<file path="config.mk">
export PLATFORM = asap7
export DESIGN_NAME = sdspi_rx_deserializer
export DESIGN_NICKNAME = d
export VERILOG_FILES = /design/src/rtl/sdspi_rx_deserializer_pkg.sv /design/src/rtl/sdspi_rx_deserializer_sipo_shift.sv /design/src/rtl/sdspi_rx_deserializer.sv
export SDC_FILE = /design/constraint.sdc
export NUM_CORES = 1
export LEC_CHECK = 0
export BUFFER_PORTS_ARGS = -buffer_cell BUFx3_ASAP7_75t_R
export CORE_MARGIN = 1.5
export CORE_UTILIZATION = 60
export CORNER = WC
export CTS_CLUSTER_DIAMETER = 50
export DETAILED_ROUTE_END_ITERATION = 10
export GPL_ROUTABILITY_DRIVEN = 0
export PLACE_DENSITY = 0.88
export SYNTH_ARGS = -nofsm -noshare
export SYNTH_HDL_FRONTEND = slang
export SYNTH_SLANG_ARGS = --single-unit
</file>
<file path="constraint.sdc">
# times in ps, capacitances in fF
create_clock -name clk -period 1010 [get_ports clk]
set_input_delay 202 -clock clk [delete_from_list [all_inputs] [get_ports clk]]
set_output_delay 202 -clock clk [all_outputs]
set_load 2 [all_outputs]
</file>
<file path="src/rtl/sdspi_rx_deserializer_pkg.sv">
// Shared constants for the SD-SPI receive deserializer: FSM encodings and the start-token level.
package sdspi_rx_deserializer_pkg;

  localparam logic [1:0] ST_IDLE       = 2'd0;
  localparam logic [1:0] ST_WAIT_TOKEN = 2'd1;
  localparam logic [1:0] ST_SHIFT      = 2'd2;

  localparam logic SD_START_TOKEN_BIT = 1'b0;

  // Smallest counter width able to hold 0..n-1, never below 1 bit.
  function automatic int unsigned cnt_width(input int unsigned n);
    return (n > 1) ? $clog2(n) : 1;
  endfunction

endpackage

</file>
<file path="src/rtl/sdspi_rx_deserializer_sipo_shift.sv">
// Serial-in/parallel-out shifter. q_next is the word as it will look after the next enabled
// shift, so the caller can capture a completed word in the same cycle as its final bit.
module sipo_shift #(
  parameter int unsigned WIDTH     = 8,
  parameter bit          MSB_FIRST = 1'b1
) (
  input  logic             clk,
  input  logic             rst,
  input  logic             en,
  input  logic             clr,
  input  logic             d,
  output logic [WIDTH-1:0] q_next
);

  logic [WIDTH-1:0] q_q;

  generate
    if (WIDTH == 1) begin : g_single
      assign q_next = d;
    end else if (MSB_FIRST) begin : g_msb
      assign q_next = {q_q[WIDTH-2:0], d};
    end else begin : g_lsb
      assign q_next = {d, q_q[WIDTH-1:1]};
    end
  endgenerate

  always_ff @(posedge clk or posedge rst) begin
    if (rst) begin
      q_q <= '0;
    end else if (clr) begin
      q_q <= '0;
    end else if (en) begin
      q_q <= q_next;
    end
  end

endmodule

</file>
<file path="src/rtl/sdspi_rx_deserializer.sv">
// SD-SPI receive deserializer: waits for the start token, assembles WIDTH-bit words from MISO
// and drives clear/write strobes to the downstream register.
module sdspi_rx_deserializer
  import sdspi_rx_deserializer_pkg::*;
#(
  parameter int unsigned WIDTH     = 8,
  parameter bit          MSB_FIRST = 1'b1,
  parameter int unsigned TIMEOUT   = 1024
) (
  input  logic             clk,
  input  logic             rst,
  input  logic             start,
  input  logic [15:0]      nwords,
  input  logic             abort,
  input  logic             sclk_rise,
  input  logic             miso,
  output logic             cl,
  output logic             w,
  output logic [WIDTH-1:0] din,
  output logic             busy,
  output logic             done,
  output logic             err,
  output logic [15:0]      word_idx
);

  localparam int unsigned TW = cnt_width(TIMEOUT);
  localparam int unsigned BW = cnt_width(WIDTH);

  localparam logic [TW-1:0] TCNT_LAST = TW'(TIMEOUT - 1);
  localparam logic [BW-1:0] BCNT_LAST = BW'(WIDTH - 1);

  logic [1:0]       state_q, state_d;
  logic [TW-1:0]    tcnt_q, tcnt_d;
  logic [BW-1:0]    bcnt_q, bcnt_d;
  logic [15:0]      nwords_q, nwords_d;
  logic [15:0]      word_idx_q, word_idx_d;
  logic [WIDTH-1:0] din_q, din_d;
  logic             cl_q, cl_d;
  logic             w_q, w_d;
  logic             busy_q, busy_d;
  logic             done_q, done_d;
  logic             err_q, err_d;

  logic             shift_en;
  logic             shift_clr;
  logic [WIDTH-1:0] shift_next;

  sipo_shift #(
    .WIDTH     (WIDTH),
    .MSB_FIRST (MSB_FIRST)
  ) u_sipo (
    .clk    (clk),
    .rst    (rst),
    .en     (shift_en),
    .clr    (shift_clr),
    .d      (miso),
    .q_next (shift_next)
  );

  always_comb begin
    state_d    = state_q;
    tcnt_d     = tcnt_q;
    bcnt_d     = bcnt_q;
    nwords_d   = nwords_q;
    word_idx_d = word_idx_q;
    din_d      = din_q;
    busy_d     = busy_q;
    err_d      = err_q;
    cl_d       = 1'b0;
    w_d        = 1'b0;
    done_d     = 1'b0;
    shift_en   = 1'b0;
    shift_clr  = 1'b0;

    case (state_q)
      ST_IDLE: begin
        if (start) begin
          err_d = 1'b0;
          if (nwords == 16'd0) begin
            done_d = 1'b1;
          end else begin
            nwords_d   = nwords;
            cl_d       = 1'b1;
            busy_d     = 1'b1;
            word_idx_d = 16'd0;
            tcnt_d     = '0;
            bcnt_d     = '0;
            shift_clr  = 1'b1;
            state_d    = ST_WAIT_TOKEN;
          end
        end
      end

      ST_WAIT_TOKEN: begin
        if (abort) begin
          done_d    = 1'b1;
          err_d     = 1'b1;
          busy_d    = 1'b0;
          shift_clr = 1'b1;
          state_d   = ST_IDLE;
        end else if (sclk_rise) begin
          if (miso == SD_START_TOKEN_BIT) begin
            bcnt_d  = '0;
            state_d = ST_SHIFT;
          end else if (tcnt_q == TCNT_LAST) begin
            done_d  = 1'b1;
            err_d   = 1'b1;
            busy_d  = 1'b0;
            state_d = ST_IDLE;
          end else begin
            tcnt_d = tcnt_q + 1'b1;
          end
        end
      end

      ST_SHIFT: begin
        // Abort wins over a coincident strobe, so the partial word never reaches din.
        if (abort) begin
          done_d    = 1'b1;
          err_d     = 1'b1;
          busy_d    = 1'b0;
          shift_clr = 1'b1;
          state_d   = ST_IDLE;
        end else if (sclk_rise) begin
          shift_en = 1'b1;
          if (bcnt_q == BCNT_LAST) begin
            w_d        = 1'b1;
            din_d      = shift_next;
            word_idx_d = word_idx_q + 16'd1;
            bcnt_d     = '0;
            if (word_idx_q + 16'd1 == nwords_q) begin
              done_d  = 1'b1;
              busy_d  = 1'b0;
              state_d = ST_IDLE;
            end
          end else begin
            bcnt_d = bcnt_q + 1'b1;
          end
        end
      end

      default: begin
        busy_d  = 1'b0;
        state_d = ST_IDLE;
      end
    endcase
  end

  always_ff @(posedge clk or posedge rst) begin
    if (rst) begin
      state_q    <= ST_IDLE;
      tcnt_q     <= '0;
      bcnt_q     <= '0;
      nwords_q   <= '0;
      word_idx_q <= '0;
      din_q      <= '0;
      cl_q       <= 1'b0;
      w_q        <= 1'b0;
      busy_q     <= 1'b0;
      done_q     <= 1'b0;
      err_q      <= 1'b0;
    end else begin
      state_q    <= state_d;
      tcnt_q     <= tcnt_d;
      bcnt_q     <= bcnt_d;
      nwords_q   <= nwords_d;
      word_idx_q <= word_idx_d;
      din_q      <= din_d;
      cl_q       <= cl_d;
      w_q        <= w_d;
      busy_q     <= busy_d;
      done_q     <= done_d;
      err_q      <= err_d;
    end
  end

  assign cl       = cl_q;
  assign w        = w_q;
  assign din      = din_q;
  assign busy     = busy_q;
  assign done     = done_q;
  assign err      = err_q;
  assign word_idx = word_idx_q;

endmodule

</file>
==> impl_summary.md, run 1 <==
Timing
Clock skew on the completed layout was measured at 9.56 ps. The final hold violation count is 0. Setup repair after global routing left no endpoint under its margin. Timing would allow up to about 1500 MHz. The worst hold margin is around 83 ps.

For the pin with the worst max-slew slack, the measured transition is between 200 and 250 ps. The post-route fraction of the period consumed by the critical path is between 60% and 70%. The worst path meets setup with 332 ps of slack. The final critical delay including setup and external delays is between 600 and 700 ps.

The final-report max-slew violation count is 0. Measured against its own limit, the worst slew margin works out to 24.1%. The total negative slack for setup checks is 0 ps. The total of endpoints with negative setup slack in the final report is 0.

Place
Port buffering added 50 buffers. The worst-case setup slack after placement is slightly below 300 ps. After detailed placement, the design holds a cell count of between 500 and 600.

The total half-perimeter wirelength after legalization and detailed placement is slightly above 800 um. After detailed placement, the total cell area comes to ~66 um2.

Setup path
The number of cells traversed by the worst register-to-register path is 8. Data on the critical path arrives at its endpoint at about 750 ps. Following the worst setup path forward leads to its endpoint at word_idx[1]$_DFFE_PP0P_.

The top fanout value on the critical path is 20. In this run the critical register-to-register path is captured at word_idx[1]$_DFFE_PP0P_. The category of the worst setup path capture point is a flip-flop. The launching element type of the critical path is a flip-flop. The critical path is of the flip-flop to flip-flop type. The most critical setup path has its startpoint at state_q[1]$_DFFE_PP0P_. The data required time of the worst path is 1080 ps.

For flop-to-flop paths, the worst setup slack is approximately 330 ps. The launch point of the worst reg-to-reg path is state_q[1]$_DFFE_PP0P_.

Final layout
The area added between synthesis and finish is 14.2%. The final-layout fill cell count is about 500. The repair_antennas step left the layout with diodes totalling 0. The ratio of cells with drive above 1 in the final layout is 30.7%.

After the last flow step, the layout net total stands at around 550. With fillers left out, the area of the finished cells amounts to 67.3 um2. The sequential cell area in the final layout is about 25 um2. The share of the core filled with cells in the final layout is around 70%. The final standard cell count with taps included and fillers excluded is ~600. The area used by multi-input combinational logic is about 28 um2.

CTS
The total number of clock tree sinks is 67. The buffers inserted during post-CTS setup optimization is 0. CTS built an H-tree with a depth of 3. The number of cells upsized or downsized after cts is 0. Counting the buffers created by CTS gives 9. The source-to-sink clock delay at the later pin of the worst-skew pair is roughly 97 ps. The cts-stage hold buffer count is 0. The root buffer cell chosen for the clock tree is BUFx2_ASAP7_75t_R. TritonCTS built the clock tree.

The clock-pin slew on the worst setup and hold paths is 50 ps. The worst-case clock buffer depth is 2.

Route
The count of routing violations after the opening detailed-route iteration is 173. The detailed-route wire length is 1100 um. The total length of routed M3 wires is around 550 um.

After detailed routing, the average wire length per cell comes to approximately 1.8 um. The via count of the routed design is ~4200. The average via count per standard cell is between 6 and 7. The remaining antenna violation count is 0. The detailed-routing iteration count for the pre-antenna-repair pass is 4. After detailed routing, the M4 layer carries around 130 um of wire.

After detailed routing, the number of remaining DRC violations is 0. The routed length on M2 is 394 um.

Hold path
The path class of the tightest hold or removal check is flip-flop to flip-flop.

Floorplan
Once the floorplan was initialized, standard cells occupied around three fifths of the core. just over 50 I/O pins were placed. The area of the die is 167 um2. Measured along the y axis, the die boundary spans between 10 and 15 um. The die width is between 10 and 15 um. In this run the standard cell core region covers between 90 and 100 um2. The row count is 36.

Power
Overall power consumption after layout is estimated at approximately 200 uW. Summed over all cells, the static leakage comes to just under 700 nW. For this design the ratio of total power to cell area is around 3000 nW/um2. Across the VDD grid, the largest voltage drop is 1.05 mV.

Global route
For this run the aggregate overflow at the end of global routing stands at 0. The first global-routing pass estimated 1790 um of wire. The global-route usage over all layers is between 8 and 9%. The via count of the first global-routing pass is roughly 3800. The largest net degree at the start of global routing is 37.

Yosys
The mean instance size in the synthesized netlist is between 0.1 and 0.15 um2. The distinct cell type count after synthesis is 32. The post-synth design cell area is slightly below 60 um2. For this run, the number of Yosys warnings is 1.

Synthesis produced a netlist whose cell count is roughly 430. After synthesis, flip-flops and latches occupy roughly 43% of the total area. After synthesis the netlist holds a flip-flop and latch count of 67.

Status
The run finished with clean final reports.

Run
The tool flagged a number of max-cap violations equal to 0.
-- where the power goes --
part / total, mW / internal (mW) / switching [mW]
Combinational: 0.0783 / 0.0433 / 0.0345
Sequential: 0.0837 / 0.0674 / 0.0162
Clock: 0.0420 / 0.0202 / 0.0217
-- worst min-delay path by stage --
| stage | from | endpoint | slack [ps] | cells past startpoint |
|---|---|---|---|---|
| final | tcnt_q[9]$_DFFE_PP0P_ | tcnt_q[9]$_DFFE_PP0P_ | 83 | 1 |
| after global routing | tcnt_q[9]$_DFFE_PP0P_ | tcnt_q[9]$_DFFE_PP0P_ | 86 | 1 |
| after CTS | busy$_DFFE_PP0P_ | busy$_DFFE_PP0P_ | 84 | 1 |
| after detailed placement | busy$_DFFE_PP0P_ | busy$_DFFE_PP0P_ | 84 | 1 |
| after global placement | busy$_DFFE_PP0P_ | busy$_DFFE_PP0P_ | 84 | 1 |
| after floorplan | tcnt_q[9]$_DFFE_PP0P_ | tcnt_q[9]$_DFFE_PP0P_ | 79 | 1 |
-- cell families after synthesis --
| logic type | share of synthesized area [%] |
|---|---|
| and+or+nand+nor | 22.0 |
| AOI/OAI and AO/OA | 20.9 |
| buffers and inverters | 9.19 |
| DFF | 43.1 |
| xor gates and xnor gates | 4.68 |
| other | 0.0743 |
-- cells in the mapped netlist --
cell                     count  area (um2)
AOI22x1_ASAP7_75t_R          1       0.146
AO32x1_ASAP7_75t_R           8       0.933
XNOR2x2_ASAP7_75t_R         12        1.92
INVx1_ASAP7_75t_R           56        2.45
BUFx2_ASAP7_75t_R           31        2.26
OR4x1_ASAP7_75t_R            9       0.919
NOR2x1_ASAP7_75t_R           8       0.700
OA31x2_ASAP7_75t_R           1       0.219
OR3x1_ASAP7_75t_R           22        1.92
XOR2x2_ASAP7_75t_R           3       0.481
AND3x1_ASAP7_75t_R          12        1.05
OA211x2_ASAP7_75t_R         14        1.63
AND2x2_ASAP7_75t_R           5       0.437
NAND2x1_ASAP7_75t_R         43        3.76
NOR3x1_ASAP7_75t_R           4       0.642
BUFx3_ASAP7_75t_R            4       0.350
AND5x1_ASAP7_75t_R           3       0.350
DFFASRHQNx1_ASAP7_75t_R     67        25.4
OR4x2_ASAP7_75t_R            1       0.117
NAND3x1_ASAP7_75t_R          2       0.321
OR2x2_ASAP7_75t_R           13        1.14
AND4x1_ASAP7_75t_R           9       0.919
OA21x2_ASAP7_75t_R          42        4.29
XNOR2x1_ASAP7_75t_R          2       0.350
OR5x1_ASAP7_75t_R            5       0.583
INVx2_ASAP7_75t_R            1      0.0583
BUFx6f_ASAP7_75t_R           2       0.292
AO21x1_ASAP7_75t_R          29        2.54
AOI21x1_ASAP7_75t_R          6       0.700
OR3x2_ASAP7_75t_R            1       0.102
TIEHIx1_ASAP7_75t_R          1      0.0437
OAI21x1_ASAP7_75t_R         16        1.87
-- sequential cells by signal (all words and copies together) (netlist names) --
register	cells
w	1
cl	1
state_q	2
tcnt_q	10
word_idx	16
din	8
nwords_q	16
err	1
u_sipo.q_q	7
busy	1
done	1
bcnt_q	3
-- cells in the final DEF, fill, tap and decap left out, types with 4 or more instances in the layout --
cell	instances
DFFASRHQNx1_ASAP7_75t_R	67
TIEHIx1_ASAP7_75t_R	67
INVx1_ASAP7_75t_R	55
BUFx3_ASAP7_75t_R	50
NAND2x1_ASAP7_75t_R	43
OA21x2_ASAP7_75t_R	42
AO21x1_ASAP7_75t_R	29
OR3x1_ASAP7_75t_R	22
OAI21x1_ASAP7_75t_R	16
OA211x2_ASAP7_75t_R	14
OR2x2_ASAP7_75t_R	13
BUFx2_ASAP7_75t_R	13
AND3x1_ASAP7_75t_R	12
XNOR2x2_ASAP7_75t_R	12
OR4x1_ASAP7_75t_R	9
AND4x1_ASAP7_75t_R	9
NOR2x1_ASAP7_75t_R	8
AO32x1_ASAP7_75t_R	8
AOI21x1_ASAP7_75t_R	6
AND2x2_ASAP7_75t_R	5
OR5x1_ASAP7_75t_R	5
NOR3x1_ASAP7_75t_R	4
-- worst max-delay path, stage by stage (launching register included) --
cell and delay (ps):
DFFASRHQNx1_ASAP7_75t_R 157, INVx1_ASAP7_75t_R 63, NAND2x1_ASAP7_75t_R 27, OR2x2_ASAP7_75t_R 76
OR3x1_ASAP7_75t_R 55, BUFx2_ASAP7_75t_R 72, INVx1_ASAP7_75t_R 111, AND3x1_ASAP7_75t_R 59
AO21x1_ASAP7_75t_R 27
-- per-layer routing --
metal / global-route usage, % / part of all wire (%) / up-vias
M4: 2.92 / 12 / 35
M5: 2.02 / 2.5 / 0
M6: 0 / 0 / 0
M1: - / - / 1576
M7: 0 / 0 / -
M2: 18.5 / 36 / 2267
M3: 16.4 / 50 / 285
-- layout make-up --
| class | count | area share [%] |
|---|---|---|
| clock buffer | 14 | 2.21 |
| sequential | 67 | 37.8 |
| multi-input combinational | 271 | 41.7 |
| tie | 67 | 4.36 |
| tap | 72 | 3.12 |
| inverter | 57 | 3.77 |
| timing repair buffer | 53 | 6.83 |
| clock inverter | 2 | 0.260 |
Power figures use the tool's default switching activity.
==> run 2, diff against run 1 <==
--- a/config.mk
+++ b/config.mk
@@ -7,12 +7,12 @@
 export LEC_CHECK = 0
 export BUFFER_PORTS_ARGS = -buffer_cell BUFx3_ASAP7_75t_R
 export CORE_MARGIN = 1.5
-export CORE_UTILIZATION = 60
+export CORE_UTILIZATION = 59
 export CORNER = WC
 export CTS_CLUSTER_DIAMETER = 50
 export DETAILED_ROUTE_END_ITERATION = 10
 export GPL_ROUTABILITY_DRIVEN = 0
-export PLACE_DENSITY = 0.88
+export PLACE_DENSITY = 0.87
 export SYNTH_ARGS = -nofsm -noshare
 export SYNTH_HDL_FRONTEND = slang
 export SYNTH_SLANG_ARGS = --single-unit
==> constraint.sdc (replaced) <==
# times in ps, capacitances in fF
create_clock -name clk -period 660 [get_ports clk]
set_input_delay 132 -clock clk [delete_from_list [all_inputs] [get_ports clk]]
set_output_delay 132 -clock clk [all_outputs]
set_load 2 [all_outputs]
==> run 2 against run 1 <==
Register-to-register slack lost 250 ps. Cell area grew 0.15%. First-iteration DRC count shrank 8.1%. Sequential share of layout area shrank 0.057 points. Total power grew 51%. Via count grew 0.14%. Hold slack lost 23 ps. Wire length grew 0.82%. Critical path depth shrank 1. Maximum frequency grew 17%. Largest power group unchanged. Highest routed layer unchanged.
==> impl_summary.md, run 2 (same netlist as run 1, synthesis figures left out) <==
Timing
The total negative slack for setup checks is 0 ps (unchanged). The fmax is 1720 MHz (+17%). The max-slew headroom at the worst pin is 31.5% (+7.5 points). The post-route fraction of the period consumed by the critical path is 88.2% (+21 points). Setup repair after global routing left no endpoint under its margin. The total of endpoints with negative setup slack in the final report is 0 (unchanged).

The worst hold margin is 59.9 ps (-22.7 ps). The pin slew with the least headroom to its limit is 219 ps (-23.9 ps). The worst-case clock skew is 9.26 ps (-0.307 ps).

The final critical delay including setup and external delays is 582 ps (-96.1 ps). The final-report max-slew violation count is 0 (unchanged). The final hold violation count came to 0 (unchanged).

Floorplan
The number of primary I/O pins is 51 (unchanged). The placeable core region came to 96.6 um2 (+0.55%). The area of the die was 169 um2 (+1.3%). The vertical die dimension was 13.0 um (+0.65%).

The initial core utilization is 61.0% (-0.33 points). The die width is 13.0 um (+0.65%). The row count was 36 (unchanged).

Final layout
In the layout the commonest cells are DFFASRHQNx1_ASAP7_75t_R, TIEHIx1_ASAP7_75t_R, INVx1_ASAP7_75t_R. The final-layout fill cell count is 510 (+3.0%). The ratio of cells with drive above 1 in the final layout is 31.1% (+0.39 points). The area added between synthesis and finish is 14.4%. The cell area after layout is 67.4 um2 (+0.15%).

The share of the core filled with cells in the final layout is 69.7% (-0.27 points). The antenna diode instance count is 0 (unchanged). The number of nets in the finished design is 551 (+0.55%).

Hold path
The startpoint identified for the worst hold timing path is nwords[5]. The worst hold path class is input port to flip-flop. The number of cells on the worst hold path is 2 (+1). The path with the worst hold slack has its endpoint at nwords_q[5]$_DFFE_PP0P_.

Global route
The via count of the first global-routing pass is 3823 (+0.39%). The largest net degree at the start of global routing is 48 (+30%). The global-route usage over all layers is 8.29% (+0.14 points).

The global-route wire length before repair came to 1830 um (+2.3%). The global route total overflow is 0 (unchanged).

Setup path
The worst setup path is launched from a flip-flop. The buffering stage count on the worst path with inverters included is 0 (-3). The data arrival time at the worst-slack endpoint came to 651 ps (-97 ps).

The critical path's top delay family is simple AND/OR/NAND/NOR gates. STA classifies the critical path endpoint as a flip-flop. The highest cell delay on the worst timing path was 128 ps (-28 ps). The number of cells traversed by the worst register-to-register path came to 7 (-1).

The signal on the critical path passes through OR4x2 -> NOR3x1 -> NAND2x1 -> OR4x1 -> NAND3x1 -> AND5x1 -> OR3x2. The cell at the slowest stage of the critical path is DFFASRHQNx1_ASAP7_75t_R. By startpoint and endpoint, the worst setup path is classified as flip-flop to flip-flop. The endpoint of the most critical register-to-register path is done$_DFF_PP0_.

The top fanout value on the critical path was 15 (-25%). The flop-to-flop setup slack is 78 ps (-254 ps). The startpoint identified for the worst register-to-register timing path is word_idx[2]$_DFFE_PP0P_. The data required time of the worst path was 729 ps (-351 ps).

Route
The via count of the routed design is 4169 (+0.14%). The routed length per instance is 1.84 um (+0.32%). The post-detailed-route DRC marker count is 0 (unchanged). The detailed-route wire length was 1110 um (+0.82%). The average via count per standard cell is 6.88 (-0.35%). The remaining antenna violation count came to 0 (unchanged). The count of routing violations after the opening detailed-route iteration was 159 (-8.1%). The detailed-routing iteration count for the pre-antenna-repair pass is 4 (unchanged).

CTS
The worst-case clock buffer depth is 2 (unchanged). The cts-stage hold buffer count is 0 (unchanged). The number of cells upsized or downsized after cts was 0 (unchanged). The CTS root buffer is BUFx2_ASAP7_75t_R. The total number of clock tree sinks is 67 (unchanged).

The clock-pin slew on the worst setup and hold paths is 53 ps (+3 ps). The maximum level of the CTS H-tree is 3 (unchanged). The buffers inserted during post-CTS setup optimization is 0 (unchanged). The source-to-sink clock delay at the later pin of the worst-skew pair is 96 ps (about the same).

The number of buffers created by CTS is 9 (unchanged). The clock tree from TritonCTS is done.

Run
The number of max-cap violations is 0 (unchanged).

Power
The sum of internal, switching and leakage power came to 308 uW (+51%). The largest vdd supply drop was 1.55 mV (+48%). The power density relative to cell area is 4570 nW/um2 (+51%). The leakage power figure is 685 nW (+0.26%).

Place
The number of port buffers is 50 (unchanged). The total half-perimeter wirelength after legalization and detailed placement came to 857 um (+3.1%). The placed instance area is 65.8 um2 (+0.38%).

Status
The run finished with clean final reports.
==> run 2: layout make-up <==
type                            count  area [um2]  area share [%]
Clock buffer                       13        1.28            1.90
Clock inverter                      3       0.233           0.346
Inverter                           57        2.54            3.77
Multi-Input combinational cell    271        28.0            41.6
Sequential cell                    67        25.4            37.7
Tap cell                           72        2.10            3.12
Tie cell                           67        2.93            4.35
Timing Repair Buffer               56        4.84            7.19
==> run 2: how the worst max path moves through the flow <==
stage                                     endpoint  cells after the start  slack [ps]               startpoint
after detailed placement  nwords_q[11]$_DFFE_PP0P_                      7          84                nwords[7]
after global routing                done$_DFF_PP0_                      7          64  word_idx[2]$_DFFE_PP0P_
after floorplan            nwords_q[0]$_DFFE_PP0P_                      8         113                nwords[7]
after CTS                           done$_DFF_PP0_                      7          83  word_idx[2]$_DFFE_PP0P_
after global placement     nwords_q[7]$_DFFE_PP0P_                      7          91               nwords[15]
final                               done$_DFF_PP0_                      7          78  word_idx[2]$_DFFE_PP0P_
==> run 2: power breakdown <==
| group | internal (mW) | total, mW | switching [mW] |
|---|---|---|---|
| clock network | 0.0264 | 0.0593 | 0.0329 |
| registers | 0.103 | 0.127 | 0.0240 |
| logic | 0.0665 | 0.121 | 0.0545 |
| total | 0.196 | 0.308 | 0.111 |
==> run 2: routing by layer <==
layer  routed length (um)  up-vias  track usage, %
M1                      -     1581               -
M2                    401     2259            19.6
M3                    547      285            16.3
M4                    131       44            2.79
M5                     32        0            1.98
M6                      0        0               0
M7                      0        -               0
==> run 2: per-stage QoR <==
step           std cells  setup WS [ps]
2_1_floorplan        499            113
3_3_place_gp         590           91.1
3_5_place_dp         590           83.7
4_1_cts              606           83.1
5_1_grt              606           64.2
6_report             606           77.7
==> run 2: worst register-to-register path, delay by kind of cell (launching register included) <==
| kind | cells | stage delay [ps] |
|---|---|---|
| DFF | 1 | 128 |
| and+or+nand+nor | 7 | 428 |
==> run 3, diff against run 2 <==
--- a/config.mk
+++ b/config.mk
@@ -5,9 +5,10 @@
 export SDC_FILE = /design/constraint.sdc
 export NUM_CORES = 1
 export LEC_CHECK = 0
+export ABC_AREA = 1
 export BUFFER_PORTS_ARGS = -buffer_cell BUFx3_ASAP7_75t_R
 export CORE_MARGIN = 1.5
-export CORE_UTILIZATION = 59
+export CORE_UTILIZATION = 60
 export CORNER = WC
 export CTS_CLUSTER_DIAMETER = 50
 export DETAILED_ROUTE_END_ITERATION = 10
==> run 3 against run 2 <==
Total power is 10% higher. Synthesized cell count is 16% higher. Largest power group is now combinational cells. Register-to-register slack worse by 6 ps. Combinational power is 40% higher. Critical path depth is 5 higher. First-iteration DRC count is 31% lower. Cell count is 15% higher. Cell area is 12% higher. Critical path type unchanged. Maximum frequency is 0.95% lower. Sequential cell count stayed put. Highest routed layer unchanged. Largest cell class unchanged.
==> impl_summary.md, run 3 <==
Final layout
The final-layout fill cell count was 582 (+14%). The area used by multi-input combinational logic is 34.5 um2 (+23%). The cell area after layout is 75.2 um2 (+12%).

The ratio of cells with drive above 1 in the final layout was 20.0% (-11 points). The library cells used most frequently in the layout, excluding fill and tap cells, are INVx1_ASAP7_75t_R, NOR2x1_ASAP7_75t_R, DFFASRHQNx1_ASAP7_75t_R, TIEHIx1_ASAP7_75t_R, BUFx3_ASAP7_75t_R. The sequential cell area in the final layout is 25.4 um2 (unchanged).

The antenna diode instance count was 0 (unchanged). The area added between synthesis and finish is 14.4% (about the same). The most common cell after layout, fill and taps aside is INVx1_ASAP7_75t_R. The number of nets in the finished design is 641 (+16%).

Setup path
The critical path goes through NOR2x1 -> NAND2x1 -> NOR2x2 -> NAND2x2 -> NOR2x1 -> NOR2x1 -> XNOR2x2 -> NOR2x1 -> NAND2x1 -> OAI21x1 -> NAND3x1 -> AOI21x1. The top fanout value on the critical path was 6 (-9). The buffering stage count on the worst path with inverters included is 0 (unchanged). The slowest stage of the critical path is the DFFASRHQNx1_ASAP7_75t_R cell. The data arrival time at the worst-slack endpoint came to 653 ps (+2 ps). The cell repeated most along the worst path is NOR2x1_ASAP7_75t_R. The cell family contributing the most delay on the critical path is simple AND/OR/NAND/NOR gates. The data required time of the worst path is 725 ps (-4 ps).

The highest cell delay on the worst timing path is 139 ps (+11 ps). The critical path is of the flip-flop to flip-flop type. STA classifies the critical path startpoint as a flip-flop. The category of the worst setup path capture point is a flip-flop.

Yosys
The prevailing post-synth register cell is DFFASRHQNx1_ASAP7_75t_R. The distinct cell type count after synthesis was 29 (-9.4%). The number of warning messages in the yosys log is 1 (unchanged). The mean instance size in the synthesized netlist is 0.131 um2 (-3.9%). INVx1_ASAP7_75t_R is the most common cell in the netlist.

The proportion of synthesized flip-flops having asynchronous set or reset was 100% (unchanged). After synthesis, the most frequently instantiated cells are INVx1_ASAP7_75t_R, NOR2x1_ASAP7_75t_R, DFFASRHQNx1_ASAP7_75t_R. By area the synthesized netlist is led by DFFASRHQNx1_ASAP7_75t_R, NOR2x1_ASAP7_75t_R, OAI21x1_ASAP7_75t_R.

The instance count of the mapped netlist is 503 (+16%). The number of synthesized register bits is 67 (unchanged). The post-synth design cell area came to 65.7 um2 (+12%). Of all cell types, the one taking the most synthesized area is DFFASRHQNx1_ASAP7_75t_R. The area share of the largest cell type after synthesis is 38.6% (-4.5 points). The sequential share of the synthesized area was 38.6% (-4.5 points).

CTS
The buffers inserted during post-CTS setup optimization is 0 (unchanged). The total number of clock tree sinks is 67 (unchanged). The CTS root buffer is BUFx2_ASAP7_75t_R.

The clock-pin slew on the worst setup and hold paths was 49 ps (-4 ps). The cts-stage hold buffer count is 0 (unchanged). TritonCTS built the clock tree. The maximum level of the CTS H-tree is 3 (unchanged).

The worst-case clock buffer depth is 2 (unchanged). The number of cells upsized or downsized after cts is 0 (unchanged). The number of buffers created by CTS came to 9 (unchanged). The source-to-sink clock delay at the later pin of the worst-skew pair is 97 ps (about the same).

Timing
The final critical delay including setup and external delays is 588 ps (+5.59 ps). The fmax is 1700 MHz (-0.95%). Setup repair after global routing left no endpoint under its margin. The max-slew headroom at the worst pin was 20.4% (-11 points). The worst-case clock skew came to 9.72 ps (+0.468 ps).

The total negative slack for setup checks is 0 ps (unchanged). The final hold violation count came to 0 (unchanged). The final worst slack is 72.1 ps (-5.59 ps). The pin slew with the least headroom to its limit came to 255 ps (+35.7 ps). The post-route fraction of the period consumed by the critical path was 89.1% (+0.85 points).

The total of endpoints with negative setup slack in the final report is 0 (unchanged). The final-report max-slew violation count is 0 (unchanged).

Global route
The global-route usage over all layers is 8.53% (+0.24 points). The largest net degree at the start of global routing is 56 (+17%). The global-route wire length before repair came to 2020 um (+10%). The global route total overflow was 0 (unchanged). The via count of the first global-routing pass is 4266 (+12%).

Power
The largest vdd supply drop was 1.94 mV (+25%). The power density relative to cell area was 4520 nW/um2 (-1.2%). The leakage power figure is 767 nW (+12%). The sum of internal, switching and leakage power is 340 uW (+10%).

Floorplan
The initial core utilization is 61.5% (+0.50 points). The die width is 13.5 um (+3.7%). The area of the die is 181 um2 (+7.5%). The vertical die dimension is 13.5 um (+3.7%).

The number of primary I/O pins is 51 (unchanged). The placeable core region was 107 um2 (+11%). The row count is 38 (+5.6%).

Route
The via count of the routed design is 4561 (+9.4%). The count of routing violations after the opening detailed-route iteration is 110 (-31%). The detailed-route wire length came to 1230 um (+10%). The detailed-routing iteration count for the pre-antenna-repair pass is 4 (unchanged). The remaining antenna violation count is 0 (unchanged).

The average via count per standard cell is 6.54 (-4.9%). The post-detailed-route DRC marker count is 0 (unchanged). The routed length per instance came to 1.76 um (-4.2%).

Run
The number of max-cap violations is 0 (unchanged).

Hold path
The worst hold path class is input port to flip-flop.

Place
The placed instance area came to 74.0 um2 (+12%). The number of port buffers came to 50 (unchanged). The total half-perimeter wirelength after legalization and detailed placement is 960 um (+12%). The worst-case setup slack after placement is 73.7 ps (-10.0 ps).

Status
The run finished with clean final reports.
[run 3: cell types whose count changed after synthesis, sizes merged, moves of 14 or more]
cell and delta:
NOR2 +73, OA21 -31, OAI21 +18, INV +34
AOI21 +16, OR3 -14, BUF -19
[run 3: area by class of cell]
type	instances	area share, %
inverter	91	5.39
clock inverter	2	0.213
sequential	67	33.8
tap	76	2.95
tie	67	3.90
clock buffer	11	1.34
timing repair buffer	57	6.52
multi-input combinational	326	45.9
[run 3: metal layers]
metal  wire (um)  global-route usage, %
M6             0                      0
M4           127                   2.67
M3           623                   17.7
M2           446                   19.4
M5            29                   1.71
M7             0                      0
[run 3: worst paths after layout]
kind                                                 end  slack (ps)                    start  depth (start not counted)
worst max-delay path              state_q[1]$_DFFE_PP0P_          72  word_idx[4]$_DFFE_PP0P_                         12
worst min-delay path             nwords_q[1]$_DFFE_PP0P_          57                nwords[1]                          2
worst max register to register    state_q[1]$_DFFE_PP0P_          72  word_idx[4]$_DFFE_PP0P_                         12
worst min register to register     tcnt_q[3]$_DFFE_PP0P_          84    tcnt_q[3]$_DFFE_PP0P_                          1
max in group asynchronous                 done$_DFF_PP0_         399                      rst                          3
min in group asynchronous       word_idx[12]$_DFFE_PP0P_          87                      rst                          2
[run 3: logic make-up (layout without fill, tap and decap cells)]
kind of cell           count (synthesis)  count (layout)  synth area share (%)
AND/OR/NAND/NOR                      190             190                  28.5
XOR/XNOR                              15              15                  3.66
flip-flops                            67              67                  38.6
buffers and inverters                109             161                  8.78
AO/OA/AOI/OAI                        121             121                  20.3
other                                  1              67                0.0665
[run 3: worst reg2reg max path: stages (launching register included)]
cell	delay, ps
DFFASRHQNx1_ASAP7_75t_R	139
NOR2x1_ASAP7_75t_R	47
NAND2x1_ASAP7_75t_R	49
NOR2x2_ASAP7_75t_R	46
NAND2x2_ASAP7_75t_R	44
NOR2x1_ASAP7_75t_R	26
NOR2x1_ASAP7_75t_R	30
XNOR2x2_ASAP7_75t_R	65
NOR2x1_ASAP7_75t_R	21
NAND2x1_ASAP7_75t_R	23
OAI21x1_ASAP7_75t_R	27
NAND3x1_ASAP7_75t_R	21
AOI21x1_ASAP7_75t_R	19
[run 3: per-stage QoR]
stage	hold slack [ps]	util [%]	instances
floorplan	79.1	-	569
global placement	81.3	69.2	684
detailed placement	86.3	69.2	684
CTS	55.8	70.3	697
global route	45.4	70.3	697
finish	56.8	70.3	697
[run 3: where the power goes]
part	leakage, nW	total, mW	switching [mW]	internal (mW)
logic	616	0.169	0.0980	0.0708
clock network	17.6	0.0513	0.0315	0.0198
registers	133	0.119	0.0242	0.0948
total	767	0.340	0.154	0.185
